--- config.mk ---
export PLATFORM = asap7
export DESIGN_NAME = settle_timer
export DESIGN_NICKNAME = d
export VERILOG_FILES = /design/src/rtl/gate_tt_checker_settle_timer.sv
export SDC_FILE = /design/constraint.sdc
export NUM_CORES = 1
export LEC_CHECK = 0
export BUFFER_PORTS_ARGS = -buffer_cell BUFx2_ASAP7_75t_R
export CAP_MARGIN = 20
export CORE_AREA = 1 1 5.1 5.3
export CORNER = BC
export DETAILED_ROUTE_END_ITERATION = 7
export DIE_AREA = 0 0 6.1 6.3
export REMOVE_ABC_BUFFERS = 1
export SETUP_SLACK_MARGIN = 5.0
export SKIP_LAST_GASP = 1
export SLEW_MARGIN = 20
export SYNTH_ARGS = -nofsm -noshare
export SYNTH_HDL_FRONTEND = slang
export SYNTH_SLANG_ARGS = --single-unit
--- constraint.sdc ---
# times in ps, capacitances in fF
create_clock -name clk -period 350 [get_ports clk]
set_input_delay 17.5 -clock clk [delete_from_list [all_inputs] [get_ports clk]]
set_output_delay 17.5 -clock clk [all_outputs]
set_load 2 [all_outputs]
--- src/rtl/gate_tt_checker_settle_timer.sv ---
// settle_timer
// Loadable down-counter with a zero flag, used to hold each stimulus vector
// for a number of settle cycles before the gate output is sampled.
// Ports:
//   clk        in   rising-edge clock
//   rst_n      in   asynchronous active-low reset
//   load       in   load count from load_value (has priority over dec)
//   load_value in   W  value to load
//   dec        in   decrement by one (saturates at zero)
//   zero       out  count is zero
module settle_timer #(
    parameter int W = 4
) (
    input  logic         clk,
    input  logic         rst_n,
    input  logic         load,
    input  logic [W-1:0] load_value,
    input  logic         dec,
    output logic         zero
);

    logic [W-1:0] count;

    // Load wins over decrement; decrement stops at zero.
    always_ff @(posedge clk or negedge rst_n) begin
        if (!rst_n) begin
            count <= '0;
        end else if (load) begin
            count <= load_value;
        end else if (dec && (count != '0)) begin
            count <= count - 1'b1;
        end
    end

    assign zero = (count == '0);

endmodule

==> impl_metrics.env, run 1 <==
export IMPL_initial_core_util_pct=22.8
export IMPL_m2_length_um=22
export IMPL_avgSynthCellArea_um2=0.144
export IMPL_path_cells="AND4x2 -> BUFx2"
export IMPL_top_layer="M5"
export IMPL_timing_fmax_mhz=6650
export IMPL_max_stage_delay_ps=56
export IMPL_overflow=0
export IMPL_wl_m4_um=5
export IMPL_slew_headroom_pct=86.0
export IMPL_layout_drive_gt1_share_pct=51.2
export IMPL_period_share_pct=43.0
export IMPL_finClkSkew_ps=0.693
export IMPL_wire_per_inst_um=0.986
export IMPL_start_kind="flop"
export IMPL_leakage_nw=2.27
export IMPL_clk_latency_ps=25
export IMPL_grt_max_degree=8
export IMPL_first_iter_violations=3
export IMPL_maxCapViolations=0
export IMPL_reg2reg_from="count[0]"
export IMPL_design_area_um2=5.63
export IMPL_grt_usage_pct=2.83
export IMPL_grt_pass1_wl_um=120
export IMPL_dpl_hpwl_um=58
export IMPL_cts_buffer_depth=2
export IMPL_clk_pin_slew_ps=7
export IMPL_crit_required_ps=333
export IMPL_setup_tns_ps=0
export IMPL_p_per_area_nw_per_um2=8740
export IMPL_hold_path_class="in2reg"
export IMPL_path_buf_inv=1
export IMPL_htree_levels=1
export IMPL_clock_sinks=4
export IMPL_ys_ff_latch=4
export IMPL_globalplace_congestion=0.457
export IMPL_synth_top_area_share_pct=40.5
export IMPL_timing_rr_end="count[2]"
export IMPL_n_antenna_cell=0
export IMPL_vias=291
export IMPL_finalMaxSlewViolations=0
export IMPL_reg2reg_depth=3
export IMPL_min_period_ps=150
export IMPL_final_nets=51
export IMPL_endpoint_kind="primary output"
export IMPL_top_regs="count x4"
export IMPL_ys_warn_count=1
export IMPL_die_area_um2=38.4
export IMPL_drc=0
export IMPL_worstSetupEndpoint="zero"
export IMPL_dpl_cell_area_um2=5.26
export IMPL_path_max_fanout=6
export IMPL_area_growth_pct=50.2
export IMPL_rows=15
export IMPL_totalWireLength_um=70
export IMPL_rsz0062_at_grt="no"
export IMPL_path_class="reg2out"
export IMPL_post_drt_via_cell_ratio=4.10
export IMPL_startpoint="count[0]"
export IMPL_outcome="complete, no violations"
export IMPL_drtAntennaViolNets=0
export IMPL_wl_m3_um=32
export IMPL_post_cts_resized=0
export IMPL_first_global_vias=338
export IMPL_ir_worst_vdd_v=0.00136
export IMPL_hold_viol=0
export IMPL_yosys_top_cells_area="DFFASRHQNx1, OA31x2, AND3x1"
export IMPL_numCtsBuffers=3
export IMPL_core_area_um2=16.4
export IMPL_synthesis_area_um2=3.75
export IMPL_finalSetupViolations=0
export IMPL_cts_root_buf="BUFx2"
export IMPL_cp_slowest_cell="DFFASRHQNx1"
export IMPL_io_pins=9
export IMPL_yosysTopAreaCell="DFFASRHQNx1"
export IMPL_synth_cell_type_count=15
export IMPL_top_register="count"
export IMPL_largest_reg_flops=4
export IMPL_yosysSeqAreaShare_pct=40.5
export IMPL_io_buffer_count=8
export IMPL_reg2reg_slack_ps=208
export IMPL_cts_tree="built"
export IMPL_arrival_ps=133
export IMPL_die_width_um=6.10
export IMPL_worstSetupPathDepth=2
export IMPL_cpLargestDelayFamily="flip-flops"
export IMPL_tightestPinTransition_ps=44.8
export IMPL_drtPass1Iterations=2
export IMPL_die_h_um=6.30
export IMPL_synthCells=26
export IMPL_nFillCells=90
[cell type report]
cell class / count / area (µm²) / share of cell area, %
tie: 4 / 0.175 / 3.11
sequential: 4 / 1.52 / 26.9
multi-input combinational: 16 / 1.92 / 34.2
timing repair buffer: 10 / 0.729 / 13.0
tap: 30 / 0.875 / 15.5
clock buffer: 3 / 0.219 / 3.89
inverter: 4 / 0.190 / 3.37
[cells in the mapped netlist, drive strengths merged]
library cell	number
AOI211	1
OA31	2
AO222	1
AND3	3
BUF	1
NOR2	2
DFFASRHQN	4
OR2	2
AOI21	1
TIEHI	1
NAND2	1
AO21	1
AND4	2
INV	4
[repair_timing]
action / in CTS / in global routing
hold buffers: 2 / 0
endpoints found under the hold margin: 4 / 0
setup buffers: 0 / 0
[per-layer routing]
layer | global-route usage (%) | up-vias
M7 | 0 | -
M5 | 4.35 | 0
M1 | - | 117
M6 | 0 | 0
M4 | 1.26 | 8
M2 | 3.70 | 152
M3 | 4.88 | 14
[how the worst min path moves through the flow]
| stage | startpoint | endpoint | slack, ps | depth (start not counted) |
|---|---|---|---|---|
| detailed placement | rst_n | count[2] | 15 | 1 |
| CTS | load_value[3] | count[3] | 5 | 2 |
| global placement | rst_n | count[3] | 15 | 1 |
| global route | load_value[3] | count[3] | 4 | 2 |
| finish | load_value[3] | count[3] | 5 | 2 |
| floorplan | rst_n | count[0] | 0.6 | 0 |
[where the power goes]
part           leakage (nW)  switching [mW]  internal [mW]  total (mW)
sequential            0.474         0.00339         0.0166      0.0200
clock                 0.130         0.00655         0.0113      0.0178
combinational          1.67         0.00488        0.00651      0.0114
total                  2.27          0.0148         0.0344      0.0492
[stage by stage]
stage,instances,setup WS [ps],utilization (%),power (mW),hold slack [ps]
after floorplan,28,214,-,0.0272,0.597
after global placement,66,210,32.1,0.0310,15.0
after detailed placement,66,209,32.1,0.0312,15.1
after CTS,71,199,34.3,0.0496,4.59
after global routing,71,197,34.3,0.0508,4.42
final,71,200,34.3,0.0492,4.88
[cells by family after synthesis]
group / count (synthesis) / synth area share (%)
AOI/OAI and AO/OA: 6 / 26.5
buffers and inverters: 5 / 7.00
DFF: 4 / 40.5
other: 1 / 1.17
and+or+nand+nor: 10 / 24.9
[placed cells by master, fill, tap and decap left out]
cell type	netlist	final
BUFx2	1	13
DFFASRHQNx1	4	4
TIEHIx1	1	4
AND3x1	3	3
INVx1	3	3
AND4x2	2	2
NOR2x1	2	2
OR2x2	2	2
OA31x2	2	2
AOI211x1	1	1
AO21x1	1	1
NAND2x1	1	1
AOI21x1	1	1
INVx2	1	1
AO222x2	1	1
(Power assumes the default switching activity.)
==> inputs of run 2 (changes only) <==
- clock period: 350 -> 152 ps (I/O delays scaled with it)
==> impl_metrics.env, run 2 (synthesized netlist as in run 1, its figures left out) <==
export IMPL_outcome="complete, no violations"
export IMPL_dpl_cell_area_um2=5.35
export IMPL_power_internal_mw=0.0814
export IMPL_drtAntennaViolNets=0
export IMPL_numCtsBuffers=3
export IMPL_clk_latency_ps=25
export IMPL_rsz0062_at_grt="no"
export IMPL_hold_path_class="in2reg"
export IMPL_hold_ws_ps=2.38
export IMPL_drc=0
export IMPL_post_cts_resized=0
export IMPL_overflow=0
export IMPL_finClkSkew_ps=0.726
export IMPL_p_switching_mw=0.0348
export IMPL_endpoint_kind="flop"
export IMPL_power_frac_clock_pct=35.3
export IMPL_wire_per_inst_um=0.946
export IMPL_power_share_switching_pct=29.9
export IMPL_layout_setup_ws_ps=13.6
export IMPL_preCtsSetupSlack_ps=14.8
export IMPL_drtPass1Iterations=2
export IMPL_rows=15
export IMPL_top_register="count"
export IMPL_power_mw=0.116
export IMPL_cts_root_buf="BUFx2"
export IMPL_p_seq_share_pct=39.2
export IMPL_crit_required_ps=163
export IMPL_io_buffer_count=8
export IMPL_finalSetupViolations=0
export IMPL_grt_usage_pct=2.71
export IMPL_slew_headroom_pct=86.9
export IMPL_ir_worst_vdd_v=0.00324
export IMPL_hold_viol=0
export IMPL_fin_cells=74
export IMPL_p_per_area_nw_per_um2=19800
export IMPL_layout_common_cells="BUFx2, DFFASRHQNx1, TIEHIx1"
export IMPL_p_comb_share_pct=25.5
export IMPL_cp_slowest_cell="DFFASRHQNx1"
export IMPL_start_kind="flop"
export IMPL_totalWireLength_um=70
export IMPL_die_width_um=6.10
export IMPL_top_regs="count x4"
export IMPL_max_stage_delay_ps=52
export IMPL_setup_tns_ps=0
export IMPL_cts_setup_buffers=0
export IMPL_nFillCells=97
export IMPL_reg2reg_depth=3
export IMPL_design_area_um2=5.86
export IMPL_tightestPinTransition_ps=42.0
export IMPL_io_pins=9
export IMPL_crit_path_frequent_cell="AND3x1"
export IMPL_vias=314
export IMPL_clk_pin_slew_ps=7
export IMPL_n_antenna_cell=0
export IMPL_first_global_vias=340
export IMPL_maxCapViolations=0
export IMPL_final_nets=54
export IMPL_die_area_um2=38.4
export IMPL_globalplace_congestion=0.457
export IMPL_area_growth_pct=56.4
export IMPL_initial_core_util_pct=22.8
export IMPL_timing_fmax_mhz=7220
export IMPL_finalMaxSlewViolations=0
export IMPL_place_inst=67
export IMPL_min_period_ps=138
export IMPL_cts_buffer_depth=2
export IMPL_first_iter_violations=9
export IMPL_arrival_ps=149
export IMPL_utilization_pct=35.7
export IMPL_leakage_nw=2.43
export IMPL_path_class="reg2reg"
export IMPL_die_h_um=6.30
export IMPL_grt_max_degree=8
export IMPL_htree_levels=1
export IMPL_largest_reg_flops=4
export IMPL_path_max_fanout=5
export IMPL_dpl_hpwl_um=57.5
export IMPL_post_drt_via_cell_ratio=4.24
export IMPL_period_share_pct=91.1
export IMPL_clock_sinks=4
export IMPL_core_area_um2=16.4
export IMPL_final_common_cell="BUFx2"
export IMPL_path_cells="AND3x1 -> AND3x1 -> OA31x2"
export IMPL_hold_path_cell_count=2
export IMPL_grt_pass1_wl_um=124
export IMPL_cts_tree="built"
export IMPL_layout_drive_gt1_share_pct=54.5
-- run 2: cell count changes in the layout (fill, tap and decap cells not counted), sizes merged --
cell / delta
BUF: +3
-- run 2: timing repair --
action,in CTS,in global routing
hold buffers,4,0
endpoints found under the hold margin,5,0
setup endpoints to repair,0,0
-- run 2: power by group through the flow --
stage                     combinational [mW]  clock, mW  sequential (mW)
after detailed placement              0.0275          0           0.0459
after CTS                             0.0298     0.0422           0.0456
final                                 0.0296     0.0411           0.0455
after global placement                0.0274          0           0.0458
after global routing                  0.0311     0.0444           0.0460
after floorplan                       0.0174          0           0.0453
-- run 2: final timing paths --
check                                    from        to  slack [ps]
worst max-delay path                 count[0]  count[2]          14
worst min-delay path            load_value[0]  count[0]           2
worst max register to register       count[0]  count[2]          14
worst min register to register       count[3]  count[3]          58
max in group asynchronous               rst_n  count[3]         130
min in group asynchronous               rst_n  count[0]          11
-- run 2: worst max-delay path, delay by kind of cell, from the launching register on --
family | cells | cell delay [ps]
AOI/OAI and AO/OA | 1 | 20
DFF | 1 | 52
and+or+nand+nor | 2 | 51
-- run 2: layer usage --
layer	wire, µm	vias up	track usage [%]
M1	-	123	-
M3	31	16	4.48
M2	24	167	4.52
M7	0	-	0
M4	5	8	1.03
M6	0	0	0
M5	9	0	3.59
-- run 2: area by class of cell --
type                    instances  area, µm²  area share (%)
repair buffers                 13      0.962            16.4
multi-input cells              16       1.92            32.8
inverters                       4      0.190            3.23
tie cells                       4      0.175            2.99
well taps                      30      0.875            14.9
flip-flops and latches          4       1.52            25.9
clock buffers                   3      0.219            3.73
